File: src/rtl/accum_pkg.sv
// Shared defaults and FSM state encoding for the accumulator readout block.
package accum_pkg;

    localparam int unsigned DATA_W_DEFAULT  = 32;
    localparam int unsigned NUM_BUF_DEFAULT = 4;

    typedef enum logic [2:0] {
        StIdle    = 3'd0,
        StIssue   = 3'd1,
        StCapture = 3'd2,
        StOutput  = 3'd3,
        StDone    = 3'd4
    } accum_state_e;

endpackage

File: src/rtl/accum_readout.sv
// Drains NUM_BUF accumulation buffers one at a time onto a valid/ready result port.
// Build macro ACCUM_READOUT_RELU_EN clamps negative captured values to zero.
module accum_readout
    import accum_pkg::*;
#(
    parameter int unsigned NUM_BUF = NUM_BUF_DEFAULT,
    parameter int unsigned DATA_W  = DATA_W_DEFAULT
) (
    input  logic                             clk_i,
    input  logic                             rst_i,
    input  logic                             start_i,
    input  logic                             acc_wr_active_i,
    output logic [NUM_BUF-1:0]               rd_en_o,
    input  logic [NUM_BUF-1:0][DATA_W-1:0]   buf_data_i,
    output logic                             out_valid_o,
    input  logic                             out_ready_i,
    output logic [DATA_W-1:0]                out_data_o,
    output logic [$clog2(NUM_BUF)-1:0]       out_idx_o,
    output logic                             out_last_o,
    output logic                             busy_o,
    output logic                             done_o
);

    localparam int unsigned      IDX_W    = $clog2(NUM_BUF);
    localparam logic [IDX_W-1:0] LAST_IDX = IDX_W'(NUM_BUF - 1);

    accum_state_e      state_q, state_d;
    logic [IDX_W-1:0]  idx_q, idx_d;
    logic [DATA_W-1:0] data_q, data_d;
    logic [IDX_W-1:0]  out_idx_q, out_idx_d;
    logic              out_last_q, out_last_d;
    logic [DATA_W-1:0] sel_data;
    logic [DATA_W-1:0] cap_data;

    assign sel_data = buf_data_i[idx_q];

    always_comb begin
`ifdef ACCUM_READOUT_RELU_EN
        cap_data = sel_data[DATA_W-1] ? '0 : sel_data;
`else
        cap_data = sel_data;
`endif
    end

    always_comb begin
        state_d    = state_q;
        idx_d      = idx_q;
        data_d     = data_q;
        out_idx_d  = out_idx_q;
        out_last_d = out_last_q;
        case (state_q)
            StIdle: begin
                if (start_i) begin
                    idx_d   = '0;
                    state_d = StIssue;
                end
            end
            // A buffer write in flight would race the read, so the read waits it out.
            StIssue: begin
                if (!acc_wr_active_i) begin
                    state_d = StCapture;
                end
            end
            StCapture: begin
                data_d     = cap_data;
                out_idx_d  = idx_q;
                out_last_d = (idx_q == LAST_IDX);
                state_d    = StOutput;
            end
            StOutput: begin
                if (out_ready_i) begin
                    if (idx_q == LAST_IDX) begin
                        state_d = StDone;
                    end else begin
                        idx_d   = idx_q + IDX_W'(1);
                        state_d = StIssue;
                    end
                end
            end
            StDone: begin
                state_d = StIdle;
            end
            default: begin
                state_d = StIdle;
            end
        endcase
    end

    always_ff @(posedge clk_i or posedge rst_i) begin
        if (rst_i) begin
            state_q    <= StIdle;
            idx_q      <= '0;
            data_q     <= '0;
            out_idx_q  <= '0;
            out_last_q <= 1'b0;
        end else begin
            state_q    <= state_d;
            idx_q      <= idx_d;
            data_q     <= data_d;
            out_idx_q  <= out_idx_d;
            out_last_q <= out_last_d;
        end
    end

    always_comb begin
        rd_en_o = '0;
        if (state_q == StIssue && !acc_wr_active_i) begin
            rd_en_o[idx_q] = 1'b1;
        end
    end

    assign out_valid_o = (state_q == StOutput);
    assign out_data_o  = data_q;
    assign out_idx_o   = out_idx_q;
    assign out_last_o  = out_last_q;
    assign busy_o      = (state_q != StIdle);
    assign done_o      = (state_q == StDone);

endmodule

File: config.mk
export PLATFORM = asap7
export DESIGN_NAME = accum_readout
export DESIGN_NICKNAME = d
export VERILOG_FILES = /design/src/rtl/accum_pkg.sv /design/src/rtl/accum_readout.sv
export SDC_FILE = /design/constraint.sdc
export NUM_CORES = 1
export LEC_CHECK = 0
export BUFFER_PORTS_ARGS = -buffer_cell BUFx2_ASAP7_75t_R
export CORE_MARGIN = 3
export CORE_UTILIZATION = 40
export CORNER = TC
export CTS_BUF_LIST = BUFx4_ASAP7_75t_R BUFx8_ASAP7_75t_R BUFx16f_ASAP7_75t_R
export CTS_CLUSTER_DIAMETER = 8
export DETAILED_ROUTE_END_ITERATION = 8
export PLACE_DENSITY = 0.83
export SLEW_MARGIN = 5
export SYNTH_ARGS = -nofsm -noshare
export SYNTH_HDL_FRONTEND = slang
export SYNTH_SLANG_ARGS = --single-unit
File: constraint.sdc
# times in ps, capacitances in fF
create_clock -name clk_i -period 196 [get_ports clk_i]
set_input_delay 29.4 -clock clk_i [delete_from_list [all_inputs] [get_ports clk_i]]
set_output_delay 29.4 -clock clk_i [all_outputs]
set_load 1 [all_outputs]
==> results of run 1 <==
## registers in the layout, summed over array words and instances (netlist names)
name,flops
idx_q,2
out_data_o,32
out_idx_o,2
out_last_o,1
state_q,3
## area by class of cell
| class | instances | share of cell area [%] |
|---|---|---|
| clock buffers | 5 | 0.7111 |
| clock inverters | 2 | 0.2032 |
| inverters | 109 | 6.766 |
| multi-input cells | 224 | 33.02 |
| flip-flops and latches | 40 | 21.13 |
| well taps | 78 | 3.169 |
| tie cells | 40 | 2.438 |
| repair buffers | 250 | 32.57 |
## per-layer routing
layer  wire, um  up-vias
M7            0        -
M6            0        0
M5          192        0
M4          309      109
M3          685      369
M2          477     2346
M1            -     1783
## metrics by stage
step           setup TNS (ps)  hold WS [ps]  instance area, um2  setup WS, ps
2_1_floorplan          -675.2         50.66               48.96        -18.67
3_3_place_gp           -906.0         61.57               64.17        -23.98
3_5_place_dp            -1014         60.62               64.17        -27.31
4_1_cts                 -2071         6.888               70.48        -70.18
5_1_grt                 -2463         9.480               71.76        -77.47
6_report                -2212         9.559               71.76        -70.26
## worst paths after layout
check	startpoint	endpoint	cells past startpoint
hold / removal	out_ready_i	state_q[2]	4
setup reg to reg	idx_q[1]	out_data_o[29]	8
max in group asynchronous	rst_i	out_data_o[22]	4
hold reg to reg	out_data_o[7]	out_data_o[7]	2
setup / recovery	idx_q[1]	rd_en_o[3]	6
min in group asynchronous	rst_i	out_data_o[6]	4
## Yosys cell counts, drive strengths merged (2+ instances only)
library cell / instances
AO21: 4
DFFASRHQN: 40
AND2: 2
BUF: 31
OA21: 34
NOR2: 5
OA211: 66
NAND2: 67
AND3: 6
OAI21: 34
OR3: 2
INV: 109
## timing repair
| item | CTS | global route |
|---|---|---|
| hold buffers | 1 | 0 |
| cloned | 8 | 3 |
| pin swaps | 10 | 11 |
| endpoints found under the hold margin | 26 | 0 |
| setup buffers | 23 | 7 |
| endpoints found under the setup margin | 47 | 48 |
| resized for setup | 60 | 11 |
## cell families (layout without fill, tap and decap cells)
family / after synthesis / after routing / synth area share (%)
DFF: 40 / 40 / 32.13
and+or+nand+nor: 83 / 83 / 15.66
buffers and inverters: 140 / 366 / 18.44
other: 1 / 40 / 0.09268
AOI/OAI and AO/OA: 141 / 141 / 33.67
## power by group through the flow
stage          Sequential (W)  Clock, W  Combinational, W
2_1_floorplan        0.000466         0           0.00103
3_3_place_gp         0.000467         0           0.00131
3_5_place_dp         0.000469         0           0.00132
4_1_cts              0.000460  0.000134           0.00157
5_1_grt              0.000464  0.000139           0.00170
6_report             0.000459  0.000132           0.00162
## worst reg2reg max path, stage delays in order, from the launching register on
cell                     delay, ps
DFFASRHQNx1_ASAP7_75t_R         63
BUFx3_ASAP7_75t_R               24
BUFx3_ASAP7_75t_R               22
BUFx12f_ASAP7_75t_R             21
BUFx4f_ASAP7_75t_R              23
NAND2x1_ASAP7_75t_R             11
OA211x2_ASAP7_75t_R             36
OAI21x1_ASAP7_75t_R             13
OA21x2_ASAP7_75t_R              23
==> implementation parameters, run 1 <==
Parameter                              Value

Logic synthesis
  Share of flip-flops with an asynchronous set or reset ... 100.0%
  Mapped cell area ... between 40 and 50 um2
  Yosys top cell area share ... approximately 32%
  Cells after Synth ... a little over 400
  Distinct cell type count of the synthesized netlist ... 24
  Flip-flop and latch count after synthesis ... 40
  Syn avg cell area ... 0.1165 um2
  Primary FF master, synth ... DFFASRHQNx1_ASAP7_75t_R
  Share of the yosys chip area belonging to registers ... around 32%
  Cell type with the largest total area after synthesis ... DFFASRHQNx1_ASAP7_75t_R
  Number of synthesis warnings ... 1
  Ranking of synthesized cells by area ... DFFASRHQNx1_ASAP7_75t_R, OA211x2_ASAP7_75t_R, NAND2x1_ASAP7_75t_R, INVx1_ASAP7_75t_R, OAI21x1_ASAP7_75t_R

Layout
  Most frequent standard cell in the layout excluding fill and tap cells ... BUFx2_ASAP7_75t_R
  Finished Layout Cells ... roughly 750
  Fin util ... about 63%
  Top library cells by usage in the layout, fill and taps aside ... BUFx2_ASAP7_75t_R, INVx1_ASAP7_75t_R, OA211x2_ASAP7_75t_R
  Nets ... ~800
  Number of diodes added for antenna fixing ... 0
  Proportion of layout cells with a drive suffix above 1 ... about 55%
  Combined area of the multi-input logic cells ... 23.69 um2
  Fillcell total ... 586
  Syn-to-layout area delta ... 52.06%
  Footprint of the flip-flops and latches ... around 15 um2

Power
  Proportion of total power due to net switching ... a little under two fifths
  Relative contribution of the clock network to total power ... under 10%
  Combinational share of power ... between 70% and 80%
  Part of the total power dissipated in sequential elements ... about a fifth
  Internal cell power ... approximately 0.0014 W
  Power density over the cells ... about 31000 nW/um2
  Total power of the final layout ... ~0.0022 W
  IR Drop Worst-Case VDD ... around 15000 uV
  Leakage ... 65.04 nW
  Switch Pwr ... 0.0008202 W

GRT
  Tot GR Track Use ... under 10%
  First-pass GRT wire length ... about 2400 um
  Fraction of M2 tracks used by global routing ... between 10% and 20%
  Fraction of M4 tracks used by global routing ... 5.554%
  Number of global-route vias before repair ... about 4500
  Most congested layer reported by global routing ... M3
  Remaining global-route overflow ... 0
  Largest net degree at the start of global routing ... slightly above 40
  M3 usage in global routing ... 11.96%

Die
  Floorplan Core Area ... roughly 110 um2
  Effective utilization at floorplan ... between 40% and 50%
  Total die area ... about 280 um2
  Die height ... ~17 um
  Number of I/O pins ... 175
  Die width ... around 17 um
  Total number of placement rows ... 39

Clock tree
  Clock root buffer master ... BUFx4_ASAP7_75t_R
  CTS tree ... built
  Clock transition at the registers of the reported paths ... 24 ps
  Number of clock buffers inserted by TritonCTS ... 5
  Maximum clock path buffer count ... 2
  Number of clock sinks ... 40
  H-tree depth reported by CTS ... 2
  Clk Latency, worst-skew pair ... roughly 57 ps

Routing
  Count of nets left with antenna violations after detail routing ... 0
  DRT iter0 DRCs ... about 130
  Average vias per placed instance ... 6.159
  Number of detailed-route iterations in the first pass ... 4
  Final Routed Wirelength ... between 1500 and 2000 um
  Routed vias ... 4607
  Avg WL per Cell ... around 2.2 um
  Post-route DRC violation count ... 0

Timing
  Upper clock frequency limit ... 3756 MHz
  Clock skew ... between 3 and 4 ps
  Period utilization ... 135.8%
  Unrepaired setup endpoints after global routing ... yes
  Time the worst path needs with I/O delays and setup ... approximately 270 ps
  Max transition margin ... about three quarters
  Final hold viol count ... 0
  Slew Viols, Final ... 0
  Actual slew at the worst max-slew pin ... 74.24 ps
  Total of endpoints with negative setup slack in the final report ... 47
  Worst Setup Slack, final ... -70.26 ps

Critical path
  Worst setup path class ... flop to primary output
  Worst endpoint data arrival time ... 237 ps
  Critical path cell sequence ... BUFx3, BUFx6f, NOR2x2, BUFx3, AND3x1, BUFx3
  Slack of the worst reg-to-reg path ... -54 ps
  Endpoint type of the worst setup path ... primary output
  CP required ... roughly 170 ps
  Number of buffer and inverter instances along the worst setup path ... 4
  Kind of cell adding the most delay to the critical path ... buffers and inverters
  Slowest cell on the critical path ... DFFASRHQNx1_ASAP7_75t_R
  Most common cell on crit path ... BUFx3_ASAP7_75t_R
  Maximum cell stage delay along the critical path ... between 60 and 70 ps
  Largest fanout of any net on the critical path ... 2
  Kind of start point of the critical path ... flop

Run status
  Result of the run ... finished with violations
  Failing checks ... negative setup slack

Placement
  Count of buffers from port buffering ... around 170
  HPWL after detailed placement ... between 1000 and 1500 um
  Weighted congestion reported at the end of routability-driven placement ... approximately 0.54
  Cell total after placement ... 701

Hold path
  Worst hold path class ... input port to flop

Job
  Max capacitance violation total ... 0
(Power assumes the default switching activity.)
==> run 2: changes to the inputs <==
Settings changed: ABC_AREA set to 1, CORE_UTILIZATION 40 to 35, PLACE_DENSITY 0.83 to 0.77.
==> implementation parameters, run 2 <==
Parameter                              Value

Routing
  M3 WL post-DR ... 619 um (was 685 um)
  Routed wire length on M4 ... 235 um (was 309 um)
  DRT iter0 DRCs ... 78 (was 134)
  Post-route DRC violation count ... 0 (unchanged)
  Final Routed Wirelength ... 1554 um (was 1664 um)
  Routed vias ... 4047 (was 4607)
  Avg WL per Cell ... 2.323 um (was 2.225 um)
  Post-route M2 wirelength ... 468 um (was 477 um)
  Count of nets left with antenna violations after detail routing ... 0 (unchanged)
  Number of detailed-route iterations in the first pass ... 4 (unchanged)
  Average vias per placed instance ... 6.049 (was 6.159)

Timing
  Clock skew ... 4.512 ps (was 3.512 ps)
  Unrepaired setup endpoints after global routing ... yes (unchanged)
  Worst Setup Slack, final ... -68.33 ps (was -70.26 ps)
  Setup tns final ... -1824 ps (was -2212 ps)
  Slew Viols, Final ... 0 (unchanged)
  Upper clock frequency limit ... 3783 MHz (was 3756 MHz)
  Total of endpoints with negative setup slack in the final report ... 47 (unchanged)
  Final hold viol count ... 0 (unchanged)
  Actual slew at the worst max-slew pin ... 80.91 ps (was 74.24 ps)
  Max transition margin ... 74.72% (was 76.80%)
  Period utilization ... 134.9% (was 135.8%)
  Time the worst path needs with I/O delays and setup ... 264.3 ps (was 266.3 ps)

Layout
  Fin util ... 58.67% (was 63.10%)
  Syn-to-layout area delta ... 61.99% (was 52.06%)
  Most frequent standard cell in the layout excluding fill and tap cells ... BUFx2_ASAP7_75t_R (unchanged)
  Top library cells by usage in the layout, fill and taps aside ... BUFx2_ASAP7_75t_R, AO22x1_ASAP7_75t_R, BUFx3_ASAP7_75t_R (was BUFx2_ASAP7_75t_R, INVx1_ASAP7_75t_R, OA211x2_ASAP7_75t_R)
  Number of flip-flops under the largest register name ... 32 (unchanged)
  Proportion of layout cells with a drive suffix above 1 ... 53.31% (was 55.37%)
  Number of diodes added for antenna fixing ... 0 (unchanged)
  Nets ... 721 (was 803)

Clock tree
  Maximum clock path buffer count ... 2 (unchanged)
  Clock root buffer master ... BUFx4_ASAP7_75t_R (unchanged)
  Number of clock buffers inserted by TritonCTS ... 5 (unchanged)
  CTS tree ... built (unchanged)
  H-tree depth reported by CTS ... 2 (unchanged)
  Clk Latency, worst-skew pair ... 57 ps (about the same)
  Number of clock sinks ... 40 (unchanged)
  Clock transition at the registers of the reported paths ... 27 ps (was 24 ps)

Critical path
  Reg2reg end ... idx_q[0] (was out_data_o[29])
  Kind of start point of the critical path ... flop (unchanged)
  Slack of the worst reg-to-reg path ... -47 ps (was -54 ps)
  Worst endpoint data arrival time ... 235 ps (was 237 ps)
  CP required ... 167 ps (about the same)
  Endpoint type of the worst setup path ... primary output (unchanged)
  Worst r2r path cells ... 9 (was 8)
  Worst reg2reg startpoint ... idx_q[1] (unchanged)
  Largest fanout of any net on the critical path ... 3 (was 2)
  Worst setup path class ... flop to primary output (unchanged)

Die
  Die height ... 17.12 um (was 16.86 um)
  Total number of placement rows ... 40 (was 39)
  Effective utilization at floorplan ... 36.22% (was 41.50%)
  Total die area ... 293.2 um2 (was 284.3 um2)
  Number of I/O pins ... 175 (unchanged)
  Die width ... 17.12 um (was 16.86 um)
  Floorplan Core Area ... 119.6 um2 (was 113.7 um2)

Power
  IR Drop Worst-Case VDD ... 14400 uV (was 14980 uV)
  Leakage ... 60.21 nW (was 65.04 nW)
  Power density over the cells ... 30350 nW/um2 (was 30770 nW/um2)
  Total power of the final layout ... 0.002129 W (was 0.002208 W)

GRT
  Largest net degree at the start of global routing ... 41 (unchanged)
  Number of global-route vias before repair ... 4062 (was 4467)
  Tot GR Track Use ... 6.164% (was 6.802%)
  Remaining global-route overflow ... 0 (unchanged)
  First-pass GRT wire length ... 2283 um (was 2403 um)

Run status
  Failing checks ... negative setup slack (unchanged)
  Result of the run ... finished with violations (unchanged)

Hold path
  HP Start ... buf_data_i[65] (was out_ready_i)
  Hold depth ... 4 (unchanged)
  Worst hold path class ... input port to flop (unchanged)
  Endpoint of the worst hold path ... out_data_o[1] (was state_q[2])

Placement
  HPWL after detailed placement ... 1281 um (was 1317 um)
  Count of buffers from port buffering ... 174 (unchanged)
  Weighted congestion reported at the end of routability-driven placement ... 0.5312 (was 0.5355)

Logic synthesis
  Commonest cells in the synthesized netlist ... NOR2x1_ASAP7_75t_R, AO22x1_ASAP7_75t_R, INVx1_ASAP7_75t_R, DFFASRHQNx1_ASAP7_75t_R, AOI21x1_ASAP7_75t_R (was INVx1_ASAP7_75t_R, NAND2x1_ASAP7_75t_R, OA211x2_ASAP7_75t_R, DFFASRHQNx1_ASAP7_75t_R)
  Share of flip-flops with an asynchronous set or reset ... 100.0% (unchanged)
  Cell type with the largest total area after synthesis ... DFFASRHQNx1_ASAP7_75t_R (unchanged)
  Share of the yosys chip area belonging to registers ... 35.02% (was 32.13%)
  Yosys top cell area share ... 35.02% (was 32.13%)
  Cells after Synth ... 316 (was 405)
  Most common cell in the netlist ... NOR2x1_ASAP7_75t_R (was INVx1_ASAP7_75t_R)
  Primary FF master, synth ... DFFASRHQNx1_ASAP7_75t_R (unchanged)
  Flip-flop and latch count after synthesis ... 40 (unchanged)
  Mapped cell area ... 43.30 um2 (was 47.20 um2)
  Ranking of synthesized cells by area ... DFFASRHQNx1_ASAP7_75t_R, AO22x1_ASAP7_75t_R, NOR2x1_ASAP7_75t_R, AOI21x1_ASAP7_75t_R, INVx1_ASAP7_75t_R (was DFFASRHQNx1_ASAP7_75t_R, OA211x2_ASAP7_75t_R, NAND2x1_ASAP7_75t_R, INVx1_ASAP7_75t_R, OAI21x1_ASAP7_75t_R)
  Number of synthesis warnings ... 1 (unchanged)
  Distinct cell type count of the synthesized netlist ... 28 (was 24)
  Syn avg cell area ... 0.1370 um2 (was 0.1165 um2)

Job
  Max capacitance violation total ... 0 (unchanged)
## run 2: changes by cell type after synthesis, sizes merged, moves of 33 or more
cell / before / now
NOR2: 5 / 73
OA211: 66 / 0
INV: 109 / 47
AO22: 1 / 56
NAND2: 67 / 12
OA21: 34 / 1
## run 2: how the worst max path moves through the flow
stage | endpoint | slack (ps) | from
2_1_floorplan | out_data_o[17] | -40 | state_q[1]
3_3_place_gp | rd_en_o[2] | -27 | idx_q[1]
3_5_place_dp | out_data_o[26] | -31 | idx_q[1]
4_1_cts | rd_en_o[2] | -66 | idx_q[0]
5_1_grt | rd_en_o[3] | -77 | idx_q[1]
6_report | rd_en_o[3] | -68 | idx_q[1]
## run 2: metal layers
metal,vias up,global-route usage [%]
M3,286,10.37
M5,4,5.458
M4,122,4.570
M2,2071,10.53
M6,0,0
M1,1564,-
M7,-,0
## run 2: logic make-up after synthesis
family	share of synthesized area (%)
AO/OA/AOI/OAI	31.28
buffers and inverters	11.35
flip-flops	35.02
other	0.1010
AND/OR/NAND/NOR	22.26
## run 2: final cells by class
| class | count | area (um2) |
|---|---|---|
| well taps | 80 | 2.333 |
| fillers | 635 | 49.41 |
| clock inverters | 3 | 0.2187 |
| flip-flops and latches | 40 | 15.16 |
| inverters | 47 | 2.435 |
| tie cells | 40 | 1.750 |
| repair buffers | 247 | 22.41 |
| multi-input cells | 207 | 25.33 |
| clock buffers | 5 | 0.5103 |
## run 2: critical path, cell delays in order (launching register included)
cell and delay (ps):
DFFASRHQNx1_ASAP7_75t_R 65, BUFx3_ASAP7_75t_R 28, NOR2x1_ASAP7_75t_R 18, BUFx6f_ASAP7_75t_R 22, AND3x1_ASAP7_75t_R 24, BUFx2_ASAP7_75t_R 20
## run 2: where the power goes
group | switching, W | leakage [nW] | total (W) | internal (W)
Combinational | 0.000771 | 52.1 | 0.00154 | 0.000772
Sequential | 0.0000479 | 7.25 | 0.000451 | 0.000403
Clock | 0.0000831 | 0.827 | 0.000135 | 0.0000522
## run 2: per-stage QoR
step	worst slack [ps]	instance area (um2)	hold WS [ps]	std cells
after global placement	-26.64	61.05	56.72	621
after floorplan	-40.46	45.01	48.80	355
after CTS	-66.01	68.86	2.499	664
after global routing	-77.34	70.14	1.268	669
final	-68.33	70.14	3.708	669
after detailed placement	-31.15	61.05	56.79	621
## run 2: repair_timing
action / in CTS / in global routing
pin swaps: 13 / 8
hold endpoints to repair: 22 / 0
setup buffers: 28 / 8
resized for setup: 86 / 32
endpoints found under the setup margin: 47 / 60
cloned: 7 / 1
hold buffers: 1 / 0
==> run 3: changes to the inputs <==
--- a/config.mk
+++ b/config.mk
@@ -7,3 +7,2 @@
 export LEC_CHECK = 0
-export ABC_AREA = 1
 export BUFFER_PORTS_ARGS = -buffer_cell BUFx2_ASAP7_75t_R
@@ -15,3 +14,3 @@
 export DETAILED_ROUTE_END_ITERATION = 8
-export PLACE_DENSITY = 0.77
+export PLACE_DENSITY = 0.76
 export SLEW_MARGIN = 5
--- a/constraint.sdc
+++ b/constraint.sdc
@@ -4,2 +4,2 @@
 set_output_delay 29.4 -clock clk_i [all_outputs]
-set_load 1 [all_outputs]
+set_load 0.5 [all_outputs]
==> implementation parameters, run 3 (synthesis gave the netlist of run 1 again) <==
Parameter                              Value

Timing
  Period utilization ... 134.5% (was 134.9%)
  Worst Setup Slack, final ... -67.64 ps (was -68.33 ps)
  Total of endpoints with negative setup slack in the final report ... 47 (unchanged)
  Actual slew at the worst max-slew pin ... 94.98 ps (was 80.91 ps)
  Slew Viols, Final ... 0 (unchanged)
  Setup tns final ... -2118 ps (was -1824 ps)
  Time the worst path needs with I/O delays and setup ... 263.6 ps (was 264.3 ps)
  Final hold viol count ... 0 (unchanged)
  Worst hold slack across all endpoints ... 10.35 ps (was 3.708 ps)
  Max transition margin ... 70.32% (was 74.72%)
  Unrepaired setup endpoints after global routing ... yes (unchanged)
  Upper clock frequency limit ... 3793 MHz (was 3783 MHz)
  Clock skew ... 4.080 ps (was 4.512 ps)

Placement
  Cell total after placement ... 699 (was 621)
  HPWL after detailed placement ... 1306 um (was 1281 um)
  Count of buffers from port buffering ... 174 (unchanged)
  Area after detailed placement ... 63.53 um2 (was 61.05 um2)
  Weighted congestion reported at the end of routability-driven placement ... 0.5494 (was 0.5312)

Power
  Relative contribution of the clock network to total power ... 6.7% (was 6.4%)
  Power density over the cells ... 31640 nW/um2 (was 30350 nW/um2)
  Combinational share of power ... 73.6% (was 72.5%)
  Leakage ... 69.06 nW (was 60.21 nW)
  Switch Pwr ... 0.0008433 W (was 0.0009021 W)
  IR Drop Worst-Case VDD ... 8230 uV (was 14400 uV)
  Proportion of total power due to net switching ... 35.98% (was 42.37%)
  Part of the total power dissipated in sequential elements ... 19.7% (was 21.2%)
  Internal cell power ... 0.001500 W (was 0.001227 W)

Job
  Max capacitance violation total ... 0 (unchanged)

Die
  Floorplan Core Area ... 131.0 um2 (was 119.6 um2)
  Die width ... 17.61 um (was 17.12 um)
  Total die area ... 310.2 um2 (was 293.2 um2)
  Number of I/O pins ... 175 (unchanged)
  Total number of placement rows ... 42 (was 40)
  Die height ... 17.61 um (was 17.12 um)
  Effective utilization at floorplan ... 36.01% (was 36.22%)

Routing
  Final Routed Wirelength ... 1791 um (was 1554 um)
  Routed wire length on M4 ... 334 um (was 235 um)
  M3 WL post-DR ... 716 um (was 619 um)
  Avg WL per Cell ... 2.357 um (was 2.323 um)
  Average vias per placed instance ... 6.142 (was 6.049)
  Post-route M2 wirelength ... 565 um (was 468 um)
  Post-route DRC violation count ... 0 (unchanged)
  DRT iter0 DRCs ... 96 (was 78)
  Routed vias ... 4668 (was 4047)
  Count of nets left with antenna violations after detail routing ... 0 (unchanged)
  Number of detailed-route iterations in the first pass ... 4 (unchanged)

Critical path
  Worst setup path class ... flop to primary output (unchanged)
  Kind of start point of the critical path ... flop (unchanged)
  Worst reg2reg startpoint ... idx_q[0] (was idx_q[1])
  Worst r2r path cells ... 8 (was 9)
  CP required ... 167 ps (about the same)
  Endpoint type of the worst setup path ... primary output (unchanged)
  Largest fanout of any net on the critical path ... 6 (was 3)
  Reg2reg end ... out_data_o[27] (was idx_q[0])
  Worst endpoint data arrival time ... 234 ps (was 235 ps)
  Slack of the worst reg-to-reg path ... -61 ps (was -47 ps)

GRT
  Largest net degree at the start of global routing ... 41 (unchanged)
  First-pass GRT wire length ... 2525 um (was 2283 um)
  Number of global-route vias before repair ... 4527 (was 4062)
  Remaining global-route overflow ... 0 (unchanged)
  Tot GR Track Use ... 6.596% (was 6.164%)

Clock tree
  H-tree depth reported by CTS ... 2 (unchanged)
  Number of clock sinks ... 40 (unchanged)
  Clock root buffer master ... BUFx4_ASAP7_75t_R (unchanged)
  Maximum clock path buffer count ... 2 (unchanged)
  Clock transition at the registers of the reported paths ... 23 ps (was 27 ps)
  CTS tree ... built (unchanged)
  Clk Latency, worst-skew pair ... 57 ps (about the same)
  Number of clock buffers inserted by TritonCTS ... 5 (unchanged)

Layout
  Area of all placed cells without fillers ... 74.07 um2 (was 70.14 um2)
  Proportion of layout cells with a drive suffix above 1 ... 56.51% (was 53.31%)
  Number of diodes added for antenna fixing ... 0 (unchanged)
  Combined area of the multi-input logic cells ... 24.13 um2 (was 25.33 um2)
  Most frequent standard cell in the layout excluding fill and tap cells ... BUFx2_ASAP7_75t_R (unchanged)
  Number of flip-flops under the largest register name ... 32 (unchanged)
  Syn-to-layout area delta ... 56.94% (was 61.99%)
  Finished Layout Cells ... 760 (was 669)
  Footprint of the flip-flops and latches ... 15.16 um2 (unchanged)
  Nets ... 809 (was 721)
  Fillcell total ... 705 (was 635)
  Top library cells by usage in the layout, fill and taps aside ... BUFx2_ASAP7_75t_R, INVx1_ASAP7_75t_R, OA211x2_ASAP7_75t_R (was BUFx2_ASAP7_75t_R, AO22x1_ASAP7_75t_R, BUFx3_ASAP7_75t_R)

Run status
  Result of the run ... finished with violations (unchanged)
  Failing checks ... negative setup slack (unchanged)

Hold path
  Worst hold path class ... input port to asynchronous set/reset pin (was input port to flop)
==> run 3: worst max-delay path: stages, from the launching register on <==
cell and delay [ps]:
DFFASRHQNx1_ASAP7_75t_R 71, BUFx10_ASAP7_75t_R 33, NOR2x2_ASAP7_75t_R 12, BUFx3_ASAP7_75t_R 18
AND3x1_ASAP7_75t_R 23, BUFx3_ASAP7_75t_R 18
==> run 3: stage by stage <==
stage                     power [W]  setup WS (ps)  util (%)
after global routing       0.002440         -75.95     56.52
after detailed placement   0.001725         -38.08     48.48
after CTS                  0.002233         -70.47     54.51
after global placement     0.001709         -28.73     48.48
after floorplan            0.001474         -18.67         -
final                      0.002343         -67.64     56.52
==> run 3: per-layer routing <==
layer | track usage (%) | vias up
M2 | 12.08 | 2408
M1 | - | 1797
M7 | 0 | -
M3 | 11.43 | 346
M4 | 5.613 | 115
M6 | 0 | 0
M5 | 3.744 | 2
==> run 3: cell type report <==
cell class                 instances  share of cell area [%]
clock buffer                       7                   1.161
timing repair buffer             255                   33.48
sequential                        40                   20.47
multi-input combinational        225                   32.58
inverter                         109                   6.634
tap                               84                   3.307
tie                               40                   2.362
==> run 3: power groups by stage <==
stage	clock [W]	sequential [W]	combinational [W]
2_1_floorplan	0	0.000466	0.00101
3_3_place_gp	0	0.000469	0.00124
3_5_place_dp	0	0.000471	0.00125
4_1_cts	0.000161	0.000462	0.00161
5_1_grt	0.000166	0.000468	0.00181
6_report	0.000157	0.000462	0.00172
==> run 3: worst max path at each step <==
| stage | from | endpoint | slack (ps) |
|---|---|---|---|
| after floorplan | idx_q[0] | out_data_o[1] | -19 |
| after global placement | idx_q[1] | state_q[0] | -29 |
| after detailed placement | idx_q[1] | state_q[0] | -38 |
| after CTS | idx_q[1] | rd_en_o[3] | -70 |
| after global routing | idx_q[1] | rd_en_o[3] | -76 |
| final | idx_q[1] | rd_en_o[3] | -68 |
==> run 3: timing repair <==
action	in CTS	in global routing
gates cloned	16	9
pin swaps	64	33
resized for setup	87	33
endpoints found under the setup margin	47	47
hold buffers	1	0
hold endpoints to repair	18	0
setup buffers	25	7
